$ cat src/rtl/cl2_csr_reg_pkg.sv
// Shared CSR layouts, trap FSM states and trap constants for the cl2 machine-mode trap logic.
package cl2_csr_reg_pkg;

  localparam int unsigned CAUSE_W = 5;

  typedef enum logic [1:0] {IDLE, FLUSH, COMMIT} cl2_trap_state_e;

  typedef struct packed {
    logic [18:0] rsvd_hi;
    logic [1:0]  mpp;
    logic [2:0]  rsvd_mid;
    logic        mpie;
    logic [2:0]  rsvd_lo;
    logic        mie;
    logic [2:0]  rsvd_low;
  } cl2_csr_mstatus_reg_t;

  typedef struct packed {
    logic [19:0] rsvd_hi;
    logic        meie;
    logic [2:0]  rsvd_mid;
    logic        mtie;
    logic [2:0]  rsvd_lo;
    logic        msie;
    logic [2:0]  rsvd_low;
  } cl2_csr_mie_reg_t;

  typedef struct packed {
    logic [19:0] rsvd_hi;
    logic        meip;
    logic [2:0]  rsvd_mid;
    logic        mtip;
    logic [2:0]  rsvd_lo;
    logic        msip;
    logic [2:0]  rsvd_low;
  } cl2_csr_mip_reg_t;

  typedef struct packed {
    logic        irq;
    logic [30:0] code;
  } cl2_csr_mcause_reg_t;

  localparam logic [CAUSE_W-1:0] IRQ_CODE_MEI = 5'd11;
  localparam logic [CAUSE_W-1:0] IRQ_CODE_MSI = 5'd3;
  localparam logic [CAUSE_W-1:0] IRQ_CODE_MTI = 5'd7;

  localparam logic [1:0] MTVEC_DIRECT   = 2'd0;
  localparam logic [1:0] MTVEC_VECTORED = 2'd1;
  localparam logic [1:0] MPP_MACHINE    = 2'b11;

endpackage

$ cat src/rtl/cl2_irq_prio.sv
// Fixed-priority interrupt encoder: MEI > MSI > MTI.
module cl2_irq_prio
  import cl2_csr_reg_pkg::*;
(
  input  logic               meip,
  input  logic               msip,
  input  logic               mtip,
  output logic               valid_c,
  output logic [CAUSE_W-1:0] code_c
);

  always_comb begin
    valid_c = 1'b0;
    code_c  = '0;
    if (meip) begin
      valid_c = 1'b1;
      code_c  = IRQ_CODE_MEI;
    end else if (msip) begin
      valid_c = 1'b1;
      code_c  = IRQ_CODE_MSI;
    end else if (mtip) begin
      valid_c = 1'b1;
      code_c  = IRQ_CODE_MTI;
    end
  end

endmodule

$ cat src/rtl/cl2_trap_ctrl.sv
// Machine-mode trap sequencer: arbitrates exceptions, mret and interrupts, runs the
// pipeline flush handshake and commits trap CSR updates with a one-cycle redirect.
module cl2_trap_ctrl
  import cl2_csr_reg_pkg::*;
#(
  parameter int unsigned XLEN        = 32,
  parameter bit          VECTORED_EN = 1'b1
) (
  input  logic                 clk_i,
  input  logic                 rst_n_i,
  input  logic                 exc_valid_i,
  input  logic [CAUSE_W-1:0]   exc_cause_i,
  input  logic [XLEN-1:0]      exc_pc_i,
  input  logic [XLEN-1:0]      exc_tval_i,
  input  logic                 mret_valid_i,
  input  logic                 meip_i,
  input  logic                 mtip_i,
  input  logic                 msip_i,
  input  cl2_csr_mie_reg_t     csr_mie_i,
  input  logic [XLEN-1:0]      mtvec_i,
  input  logic                 csr_wr_i,
  input  logic [1:0]           csr_sel_i,
  input  logic [XLEN-1:0]      csr_wdata_i,
  output logic                 flush_req_o,
  input  logic                 flush_ack_i,
  output logic                 redirect_o,
  output logic [XLEN-1:0]      redirect_pc_o,
  output logic                 busy_o,
  output cl2_csr_mstatus_reg_t mstatus_o,
  output cl2_csr_mip_reg_t     mip_o,
  output logic [XLEN-1:0]      mepc_o,
  output logic [XLEN-1:0]      mcause_o,
  output logic [XLEN-1:0]      mtval_o
);

  cl2_trap_state_e    state;
  logic               lat_irq;
  logic               lat_mret;
  logic [CAUSE_W-1:0] lat_cause;
  logic [XLEN-1:0]    lat_pc;
  logic [XLEN-1:0]    lat_tval;

  logic               irq_valid_c;
  logic [CAUSE_W-1:0] irq_code_c;
  logic [XLEN-1:0]    base_c;
  logic [XLEN-1:0]    target_c;

  cl2_irq_prio u_irq_prio (
    .meip    (mip_o.meip & csr_mie_i.meie & mstatus_o.mie),
    .msip    (mip_o.msip & csr_mie_i.msie & mstatus_o.mie),
    .mtip    (mip_o.mtip & csr_mie_i.mtie & mstatus_o.mie),
    .valid_c (irq_valid_c),
    .code_c  (irq_code_c)
  );

  // Redirect target: mepc for mret, otherwise mtvec base with optional vector offset.
  always_comb begin
    base_c   = mtvec_i & ~XLEN'(3);
    target_c = base_c;
    if (lat_mret) begin
      target_c = mepc_o;
    end else if (VECTORED_EN && (mtvec_i[1:0] == MTVEC_VECTORED) && lat_irq) begin
      target_c = base_c + (XLEN'(lat_cause) << 2);
    end
  end

  always_ff @(posedge clk_i or negedge rst_n_i) begin
    if (!rst_n_i) begin
      mip_o <= '0;
    end else begin
      mip_o      <= '0;
      mip_o.meip <= meip_i;
      mip_o.mtip <= mtip_i;
      mip_o.msip <= msip_i;
    end
  end

  always_ff @(posedge clk_i or negedge rst_n_i) begin
    if (!rst_n_i) begin
      state         <= IDLE;
      lat_irq       <= 1'b0;
      lat_mret      <= 1'b0;
      lat_cause     <= '0;
      lat_pc        <= '0;
      lat_tval      <= '0;
      flush_req_o   <= 1'b0;
      redirect_o    <= 1'b0;
      redirect_pc_o <= '0;
      busy_o        <= 1'b0;
      mstatus_o     <= '0;
      mstatus_o.mpp <= MPP_MACHINE;
      mepc_o        <= '0;
      mcause_o      <= '0;
      mtval_o       <= '0;
    end else begin
      redirect_o <= 1'b0;

      // Software CSR writes lose to the trap commit in the same cycle.
      if (csr_wr_i && (state != COMMIT)) begin
        case (csr_sel_i)
          2'd0: begin
            mstatus_o.mie  <= csr_wdata_i[3];
            mstatus_o.mpie <= csr_wdata_i[7];
          end
          2'd1:    mepc_o   <= csr_wdata_i & ~XLEN'(3);
          2'd2:    mcause_o <= csr_wdata_i;
          default: mtval_o  <= csr_wdata_i;
        endcase
      end

      case (state)
        IDLE: begin
          if (exc_valid_i || mret_valid_i || irq_valid_c) begin
            state       <= FLUSH;
            flush_req_o <= 1'b1;
            busy_o      <= 1'b1;
            lat_irq     <= 1'b0;
            lat_mret    <= 1'b0;
            lat_pc      <= exc_pc_i;
            lat_cause   <= exc_cause_i;
            lat_tval    <= exc_tval_i;
            if (!exc_valid_i && mret_valid_i) begin
              lat_mret <= 1'b1;
            end else if (!exc_valid_i) begin
              lat_irq   <= 1'b1;
              lat_cause <= irq_code_c;
              lat_tval  <= '0;
            end
          end
        end
        FLUSH: begin
          if (flush_ack_i) begin
            state         <= COMMIT;
            flush_req_o   <= 1'b0;
            redirect_o    <= 1'b1;
            redirect_pc_o <= target_c;
          end
        end
        COMMIT: begin
          state         <= IDLE;
          busy_o        <= 1'b0;
          mstatus_o.mpp <= MPP_MACHINE;
          if (lat_mret) begin
            mstatus_o.mie  <= mstatus_o.mpie;
            mstatus_o.mpie <= 1'b1;
          end else begin
            mepc_o         <= lat_pc & ~XLEN'(3);
            mcause_o       <= {lat_irq, (XLEN-1)'(lat_cause)};
            mtval_o        <= lat_tval;
            mstatus_o.mpie <= mstatus_o.mie;
            mstatus_o.mie  <= 1'b0;
          end
        end
        default: state <= IDLE;
      endcase
    end
  end

endmodule

$ cat config.mk
export PLATFORM = ihp-sg13g2
export DESIGN_NAME = cl2_trap_ctrl
export DESIGN_NICKNAME = d
export VERILOG_FILES = /design/src/rtl/cl2_csr_reg_pkg.sv /design/src/rtl/cl2_irq_prio.sv /design/src/rtl/cl2_trap_ctrl.sv
export SDC_FILE = /design/constraint.sdc
export NUM_CORES = 1
export LEC_CHECK = 0
export BUFFER_PORTS_ARGS = -buffer_cell sg13g2_buf_4
export CAP_MARGIN = 20
export CORE_MARGIN = 22
export CORE_UTILIZATION = 52
export CTS_BUF_LIST = sg13g2_buf_4 sg13g2_buf_8 sg13g2_buf_16
export DETAILED_ROUTE_END_ITERATION = 8
export GPL_TIMING_DRIVEN = 0
export PLACE_DENSITY = 0.87
export REMOVE_ABC_BUFFERS = 1
export SETUP_SLACK_MARGIN = 0.4
export SYNTH_ARGS = -nofsm -noshare
export SYNTH_HDL_FRONTEND = slang
export SYNTH_SLANG_ARGS = --single-unit
export TNS_END_PERCENT = 20
$ cat constraint.sdc
create_clock -name clk_i -period 1.7 [get_ports clk_i]
set_input_delay 0.34 -clock clk_i [delete_from_list [all_inputs] [get_ports clk_i]]
set_output_delay 0.34 -clock clk_i [all_outputs]
set_load 0.1 [all_outputs]
# Yosys cells after proc, flatten, opt, wreduce, memory -nomap -nowiden
# Index checks and enable logic that the tools add are counted.
[word_totals]
regBits = 209
in_bits = 176
wordCells = 96
[classes]
add_sub_neg = 1
eq_ne = 8
muxes = 44
bitwise = 6
n_reduce_logical = 19
[op_table]
columns = ["operator", "n"]
rows = [
  ["32-bit two-way mux", 16],
  ["32-bit by 7-bit adder with 32-bit output", 1],
  ["5-bit two-way mux", 4],
  ["1-bit two-way mux", 18],
  ["2-bit AND reduction", 5],
  ["2-bit nonzero test", 4],
  ["1-bit AND", 6],
  ["2-bit by 1-bit equality test with 1-bit output (second input constant)", 3],
  ["2-bit inequality test (second input constant)", 3],
  ["2-bit equality test (second input constant)", 2],
  ["2-bit logical NOT", 2],
  ["2-bit two-way mux", 2],
  ["1-bit one-hot mux with 2 select lines", 2],
  ["2-bit one-hot mux with 2 select lines", 1],
  ["1-bit logical AND", 3],
  ["3-bit two-way mux", 1],
  ["3-bit AND reduction", 1],
  ["3-bit OR reduction", 1],
  ["1-bit logical OR", 2],
  ["1-bit logical NOT", 1],
]

# Logic depth before layout (Yosys ltp)
# Gate-level depths: netlist (run 1).
[depth]
ltp_word = 8
mapped_depth = 9
mapped_depth_nobuf = 7

# Modules after synthesis
# Synthesis (run 1) repeated with hierarchy kept, for this count alone.
[unflattened]
hier_cells = 1136
hier_area_um2 = 18716.1
[by_module_without_submodules]
columns = ["module", "instances", "cells_per_inst", "area_per_inst_um2"]
rows = [
  ["cl2_trap_ctrl", 1, 1128, 18650.8],
  ["cl2_irq_prio", 1, 8, 65.3],
]

# Worst setup path after synthesis (run 1)
# No wires, ideal clock.
[synth_path]
path_kind = "input -> register"
start = "in mtvec_i[1]"
end = "reg redirect_pc_o[24]"
setup_ns = 0.123
t_arrival_ns = 1.326
path_slack_ns = 0.251
path_stages = 7
path_buffers = 1
path_cell_list = "nand3b_1 -> buf_1 -> nor3_2 -> nand4_1 -> nor4_2 -> mux2_1 -> nand3_1"
[synth_between]
elab_chain_cells = 4
[synth_lines]
columns = ["item", "line_no", "rtl"]
rows = [
  ["start: declaration", "cl2_trap_ctrl.sv:20", "input logic [XLEN-1:0] mtvec_i,"],
  ["2-bit by 1-bit equality test with 1-bit output", "cl2_trap_ctrl.sv:62", "end else if (VECTORED_EN && (mtvec_i[1:0] == MTVEC_VECTORED) && lat_irq) begin"],
  ["1-bit logical AND", "cl2_trap_ctrl.sv:62", ""],
  ["32-bit two-way mux", "cl2_trap_ctrl.sv:62", ""],
  ["32-bit two-way mux", "cl2_trap_ctrl.sv:60", "if (lat_mret) begin"],
  ["end signal: assignment", "cl2_trap_ctrl.sv:136", "redirect_pc_o <= target_c;"],
  ["end: declaration", "cl2_trap_ctrl.sv:27", "output logic [XLEN-1:0] redirect_pc_o,"],
]
# No other way between the ends.
# A chain may end at the register's enable or synchronous reset.

# Worst setup path after layout (run 1)
[layout_path]
start = "reg state[0]"
end = "reg mtval_o[4]"
[layout_between]
elab_chain_cells = 5
[layout_lines]
columns = ["item", "line_no", "rtl"]
rows = [
  ["start: declaration", "cl2_trap_ctrl.sv:36", "cl2_trap_state_e state;"],
  ["start signal: assignment", "cl2_trap_ctrl.sv:80", "state <= IDLE;"],
  ["start signal: assignment", "cl2_trap_ctrl.sv:114", "state <= FLUSH;"],
  ["start signal: assignment", "cl2_trap_ctrl.sv:133", "state <= COMMIT;"],
  ["2-bit inequality test", "cl2_trap_ctrl.sv:99", "if (csr_wr_i && (state != COMMIT)) begin"],
  ["1-bit logical AND", "cl2_trap_ctrl.sv:99", ""],
  ["32-bit two-way mux", "cl2_trap_ctrl.sv:99", ""],
  ["32-bit two-way mux", "cl2_trap_ctrl.sv:143", "if (lat_mret) begin"],
  ["32-bit two-way mux *", "cl2_trap_ctrl.sv:111", "case (state)"],
  ["end signal: assignment", "cl2_trap_ctrl.sv:107", "default: mtval_o <= csr_wdata_i;"],
  ["end signal: assignment", "cl2_trap_ctrl.sv:149", "mtval_o <= lat_tval;"],
  ["end: declaration", "cl2_trap_ctrl.sv:33", "output logic [XLEN-1:0] mtval_o"],
]
# Mark *: on every way between the ends. The rest lies on a longest branch, timed or not.

==> qor.txt, run 1 <==
status - finished, final reports clean
clk slew on worst S/H paths - 30 ps
Hold WC Path Type - input port to register
Port Buffers - 280
CP max-delay cell - dfrbpq_2
final setup skew - 7.485 ps
PnR worst setup slack - 169.1 ps
post-synth cell types - 32
CP Max Fanout - 6
CTS sink cnt - 207
initial antenna violation count - 0
Final min period - 1531 ps
Max-Cap Viols - 0
CP max stage delay - 200 ps
grt Metal4 use - 1.492%
RSZ-0062 raised after global routing - true
Top cell by count, worst path - buf_1
CORE AREA - 34,670 µm²
total CTS buffers - 31
Yosys reg bits - 207
Pleak - 0.8056 µW
Post-Syn Area - 18,270 µm²
Metal2 GRT Util - 32.73%
period utilisation layout - 90.06%
total routed wirelength - 56,190 µm
Residual DRC - 0
commonest non-fill, non-tap cell in the layout - buf_4
R2R setup slack - 170 ps
Die Ht - 231.5 µm
fraction of layout cells with a size suffix above 1 - 29.55%
crit path DAT - 1690 ps
top cells by area, synth - dfrbpq_1 (56%), o21ai_1 (6.2%), buf_1 (4.9%)
final setup violation count - 0
Max Fclk - 653.2 MHz
pre-CTS setup slack - -903.4 ps
sum of negative setup slack - 0 ps
Initial Util - 52.70%
minimum hold slack - 129.1 ps
final RePlAce weighted congestion - 0.5899
Well-Tap Cells - 0
mean routed wirelength per cell - 36.65 µm
DRT Metal2 WL - 27,940 µm
Synth area leader - dfrbpq_1
grt total ovfl - 0
die area - 53,570 µm²
WS Path Type - register to register
final hold vios - 0
slew margin rel. - 87.64%
register area share after synthesis - 55.50%
gr busiest metal - Metal2
WL Metal4 - 4627 µm
Layout Utilization - 74.49%
first-pass GRT wire length - 78,480 µm
Metal3 Track Usage GR - 19.63%
routed wl Metal3 - 23,610 µm
required time worst endpoint - 1860 ps
Yosys Warn Count - 1
H-tree Lvls - 2
vias per cell - 6.426
via count - 9,851
synth-to-layout area growth - 41.35%
P per Cell Area - 1009 nW/µm²
pins over their fanout limit - 0
crit-path cells - nand2b_2 > nand3_1 > buf_1 > buf_1 > buf_1 > buf_1 > buf_1 > buf_1 > buf_2 > nor2_2 > and2_1 > a21oi_2 > o21ai_1
Yosys top cell area share - 55.50%
largest net degree at the start of global routing - 9
Diodes inserted - 0
1st-iter DRT viols - 770
CP startpoint kind - register
Max clock buf depth - 3
Final nets - 1,708
First-pass DRT Iterations - 5
# rows - 49
total track usage - 13.05%
IR drop worst, VDD - 0.01424 V
worst skew pair latency - 300 ps
Die X - 231.5 µm
Root Buffer - buf_8
post-route ant nets - 0
number of global-route vias before repair - 9,499
Syn Inst Count - 1,104
CTS tree - done
nature of the critical path endpoint - register
Avg Cell Area, Syn - 16.55 µm²
# IOs - 371
Max Slew Vio Count - 0
commonest non-fill, non-tap cells in the layout - buf_4 (317), dfrbpq_1 (198), o21ai_1 (124)
hpwl dp - 43,280 µm
Least-Margin Pin Slew - 310.0 ps
cells by family (layout without fill, tap and decap cells):
kind of cell    count (synthesis)  after routing  share of synthesized area [%]
xor+xnor                       14             14                          1.112
buf+inv                       226            598                          8.272
flops                         207            207                          55.50
other cells                     2             59                        0.07944
mux                            42             42                          4.171
simple gates                  351            351                          17.00
compound gates                262            262                          13.86
flip-flops by register name (all words and copies together), names as in the netlist:
signal         count
busy_o             1
flush_req_o        1
lat_cause          5
lat_irq            1
lat_mret           1
lat_pc            30
lat_tval          32
mcause_o          32
mepc_o            32
mip_o              3
mstatus_o          2
mtval_o           32
redirect_o         1
redirect_pc_o     32
state              2
where the power goes:
group	internal (µW)	total, µW	switching [µW]
clock	2600	4030	1440
sequential	9640	10600	958
combinational	3630	11400	7790
per-layer routing:
metal	part of all wire (%)	vias up
Metal3	42	512
Metal2	50	4659
Metal4	8.2	8
Metal5	0.030	-
Metal1	-	4672
stage by stage:
stage,power (µW),instance area [µm²],cells
finish,26050,25830,1533
global route,26860,25830,1533
CTS,25740,25260,1516
detailed placement,21010,22730,1442
global placement,20660,21710,1302
floorplan,17730,17650,1022
synth_stat cells:
cell type / instances
a21o_1: 13
a21oi_1: 74
a221oi_1: 5
a22oi_1: 46
and2_1: 15
and3_1: 6
buf_1: 123
buf_2: 16
dfrbpq_1: 207
inv_1: 87
mux2_1: 42
nand2_1: 111
nand2_2: 1
nand2b_1: 7
nand3_1: 57
nand3b_1: 5
nand4_1: 20
nor2_1: 52
nor2_2: 1
nor2b_1: 32
nor3_1: 14
nor3_2: 2
nor4_1: 8
nor4_2: 5
o21ai_1: 124
or2_1: 6
or3_1: 2
or4_1: 7
tiehi: 1
tielo: 1
xnor2_1: 12
xor2_1: 2
final cells by class:
class	count	area [µm²]
fillers	1418	8845
repair buffers	477	6628
flip-flops and latches	207	10160
clock buffers	33	1388
multi-input cells	669	6717
inverters	87	504.4
clock inverters	1	5.443
tie cells	59	428.2
worst max-delay path, delay by kind of cell (launching register included):
family	cells	cell delay [ps]
flip-flops	1	200
buffers and inverters	7	530
AO/OA/AOI/OAI	2	140
AND/OR/NAND/NOR	4	520
repair_timing:
| action | in CTS | in global routing |
|---|---|---|
| setup endpoints to repair | 193 | 172 |
| hold endpoints to repair | 0 | 0 |
| pin swaps | 27 | 16 |
| gates resized for setup | 174 | 68 |
| hold buffers | 0 | 0 |
| setup buffers | 40 | 17 |
worst paths after layout:
kind | endpoint | cells past startpoint | from
worst max-delay path | mtval_o[4] | 13 | state[0]
worst min-delay path | mip_o[7] | 1 | mtip_i
worst max register to register | mtval_o[4] | 13 | state[0]
worst min register to register | mtval_o[11] | 2 | lat_tval[11]
max in group asynchronous | mtval_o[20] | 5 | rst_n_i
min in group asynchronous | state[1] | 2 | rst_n_i
Note: power is estimated with default switching activity, not from simulation.
==> run 2: changes to the inputs <==
clock period = 1.6 ns   (was 1.7 ns; I/O delays follow)
==> qor.txt, run 2 (synthesized netlist as in run 1, its figures left out) <==
# rows - 49 (unchanged)
Die X - 231.5 µm (unchanged)
Pleak - 0.7990 µW (was 0.8056 µW)
clk slew on worst S/H paths - 30 ps (about the same)
Die Ht - 231.5 µm (unchanged)
first-pass GRT wire length - 79,730 µm (was 78,480 µm)
CTS sink cnt - 207 (unchanged)
number of global-route vias before repair - 9,566 (was 9,499)
final hold vios - 0 (unchanged)
post-route ant nets - 0 (unchanged)
WHS Endpoint - mip_o[3] (was mip_o[7])
CP startpoint kind - register (unchanged)
Final nets - 1,727 (was 1,708)
required time worst endpoint - 1760 ps (was 1860 ps)
cell family with most CP delay - buffers and inverters (unchanged)
status - finished, final reports clean (unchanged)
Max Slew Vio Count - 0 (unchanged)
commonest non-fill, non-tap cells in the layout - buf_4 (308), dfrbpq_1 (197), o21ai_1 (124) (was buf_4 (317), dfrbpq_1 (198), o21ai_1 (124))
period utilisation layout - 95.24% (was 90.06%)
Root Buffer - buf_8 (unchanged)
CTS tree - done (unchanged)
mean routed wirelength per cell - 36.79 µm (was 36.65 µm)
CP Max Fanout - 6 (unchanged)
pins over their fanout limit - 0 (unchanged)
Residual DRC - 0 (unchanged)
final RePlAce weighted congestion - 0.5899 (unchanged)
Max Fclk - 656.2 MHz (was 653.2 MHz)
P per Cell Area - 1066 nW/µm² (was 1009 nW/µm²)
1st-iter DRT viols - 877 (was 770)
vias per cell - 6.474 (was 6.426)
First-pass DRT Iterations - 5 (unchanged)
hpwl dp - 43,280 µm (unchanged)
slew margin rel. - 86.02% (was 87.64%)
cts hold-fix bufs - 0 (unchanged)
IR drop worst, VDD - 0.03620 V (was 0.01424 V)
total track usage - 13.28% (was 13.05%)
placed inst area - 22,730 µm² (unchanged)
commonest non-fill, non-tap cell in the layout - buf_4 (unchanged)
# IOs - 371 (unchanged)
Initial Util - 52.70% (unchanged)
RSZ-0062 raised after global routing - true (unchanged)
Final min period - 1524 ps (was 1531 ps)
total power - 28,070 µW (was 26,050 µW)
WS Path Type - register to register (unchanged)
final setup violation count - 0 (unchanged)
hold path depth - 1 (unchanged)
Hold WC Path Type - input port to register (unchanged)
crit-path cells - nand2b_2 > nand3_1 > buf_1 > buf_1 > buf_1 > buf_1 > buf_1 > buf_1 > buf_2 > nor2_2 > and2_1 > a21oi_1 > o21ai_1 (was nand2b_2 > nand3_1 > buf_1 > buf_1 > buf_1 > buf_1 > buf_1 > buf_1 > buf_2 > nor2_2 > and2_1 > a21oi_2 > o21ai_1)
Reg-to-Reg End - mtval_o[31] (was mtval_o[4])
Max-Cap Viols - 0 (unchanged)
min-delay src - msip_i (was mtip_i)
Top cell by count, worst path - buf_1 (unchanged)
largest net degree at the start of global routing - 9 (unchanged)
synth-to-layout area growth - 44.17% (was 41.35%)
CP bufs+invs - 7 (unchanged)
via count - 10,048 (was 9,851)
R2R setup slack - 80 ps (was 170 ps)
CP max stage delay - 200 ps (about the same)
worst r2r path cells - 13 (unchanged)
die area - 53,570 µm² (unchanged)
Well-Tap Cells - 0 (unchanged)
Least-Margin Pin Slew - 350.4 ps (was 310.0 ps)
PnR worst setup slack - 76.11 ps (was 169.1 ps)
total routed wirelength - 57,100 µm (was 56,190 µm)
Max clock buf depth - 3 (unchanged)
minimum hold slack - 109.9 ps (was 129.1 ps)
Design Area, Final - 26,340 µm² (was 25,830 µm²)
CP max-delay cell - dfrbpq_2 (unchanged)
nature of the critical path endpoint - register (unchanged)
Diodes inserted - 0 (unchanged)
CORE AREA - 34,670 µm² (unchanged)
fraction of layout cells with a size suffix above 1 - 30.41% (was 29.55%)
initial antenna violation count - 0 (unchanged)
total CTS buffers - 31 (unchanged)
H-tree Lvls - 2 (unchanged)
worst skew pair latency - 310 ps (was 300 ps)
Port Buffers - 280 (unchanged)
pre-CTS setup slack - -983.4 ps (was -903.4 ps)
grt total ovfl - 0 (unchanged)
Worst R2R Start - state[0] (unchanged)
crit path DAT - 1680 ps (was 1690 ps)
final setup skew - 8.247 ps (was 7.485 ps)
## run 2: layout make-up
| cell class | count | area (µm²) |
|---|---|---|
| Fill cell | 1327 | 8330 |
| Sequential cell | 207 | 10160 |
| Inverter | 87 | 508.0 |
| Clock buffer | 33 | 1388 |
| Timing Repair Buffer | 496 | 7107 |
| Multi-Input combinational cell | 669 | 6748 |
| Tie cell | 59 | 428.2 |
| Clock inverter | 1 | 5.443 |
## run 2: metal layers
| layer | track usage (%) | wire length, µm |
|---|---|---|
| Metal5 | 0 | 54 |
| Metal4 | 1.801 | 4983 |
| Metal3 | 19.64 | 23690 |
| Metal2 | 33.44 | 28370 |
## run 2: stage by stage
step | setup TNS (ps) | utilization (%) | instances
finish | 0 | 75.98 | 1552
global route | -1.556 | 75.98 | 1552
global placement | -568280 | 62.62 | 1302
floorplan | -241980 | - | 1022
detailed placement | -42810 | 65.55 | 1442
CTS | 0 | 74.15 | 1529
## run 2: where the power goes
| group | total, µW | internal, µW | switching [µW] |
|---|---|---|---|
| Combinational | 12500 | 4120 | 8380 |
| Clock | 4300 | 2760 | 1540 |
| Sequential | 11300 | 10200 | 1030 |
## run 2: worst max-delay path by stage
stage | from | end | slack, ps | cells after the start
after floorplan | lat_mret | mcause_o[0] | -2080 | 4
after global placement | lat_mret | mcause_o[31] | -3950 | 4
after detailed placement | flush_ack_i | redirect_pc_o[11] | -980 | 14
after CTS | state[0] | mtval_o[3] | 180 | 13
after global routing | state[0] | mtval_o[31] | -2 | 13
final | state[0] | mtval_o[31] | 80 | 13
## run 2: worst register-to-register path: stages, from the launching register on
cell and delay (ps):
dfrbpq_2 200, nand2b_2 120, nand3_1 120, buf_1 90, buf_1 70, buf_1 70, buf_1 70, buf_1 60
buf_1 70, buf_2 80, nor2_2 130, and2_1 120, a21oi_1 40, o21ai_1 130
## run 2: timing repair
item / 4_1_cts / 5_1_grt
resized for setup: 214 / 76
gates cloned: 0 / 0
endpoints found under the setup margin: 204 / 198
pin swaps: 33 / 22
setup buffers: 53 / 23
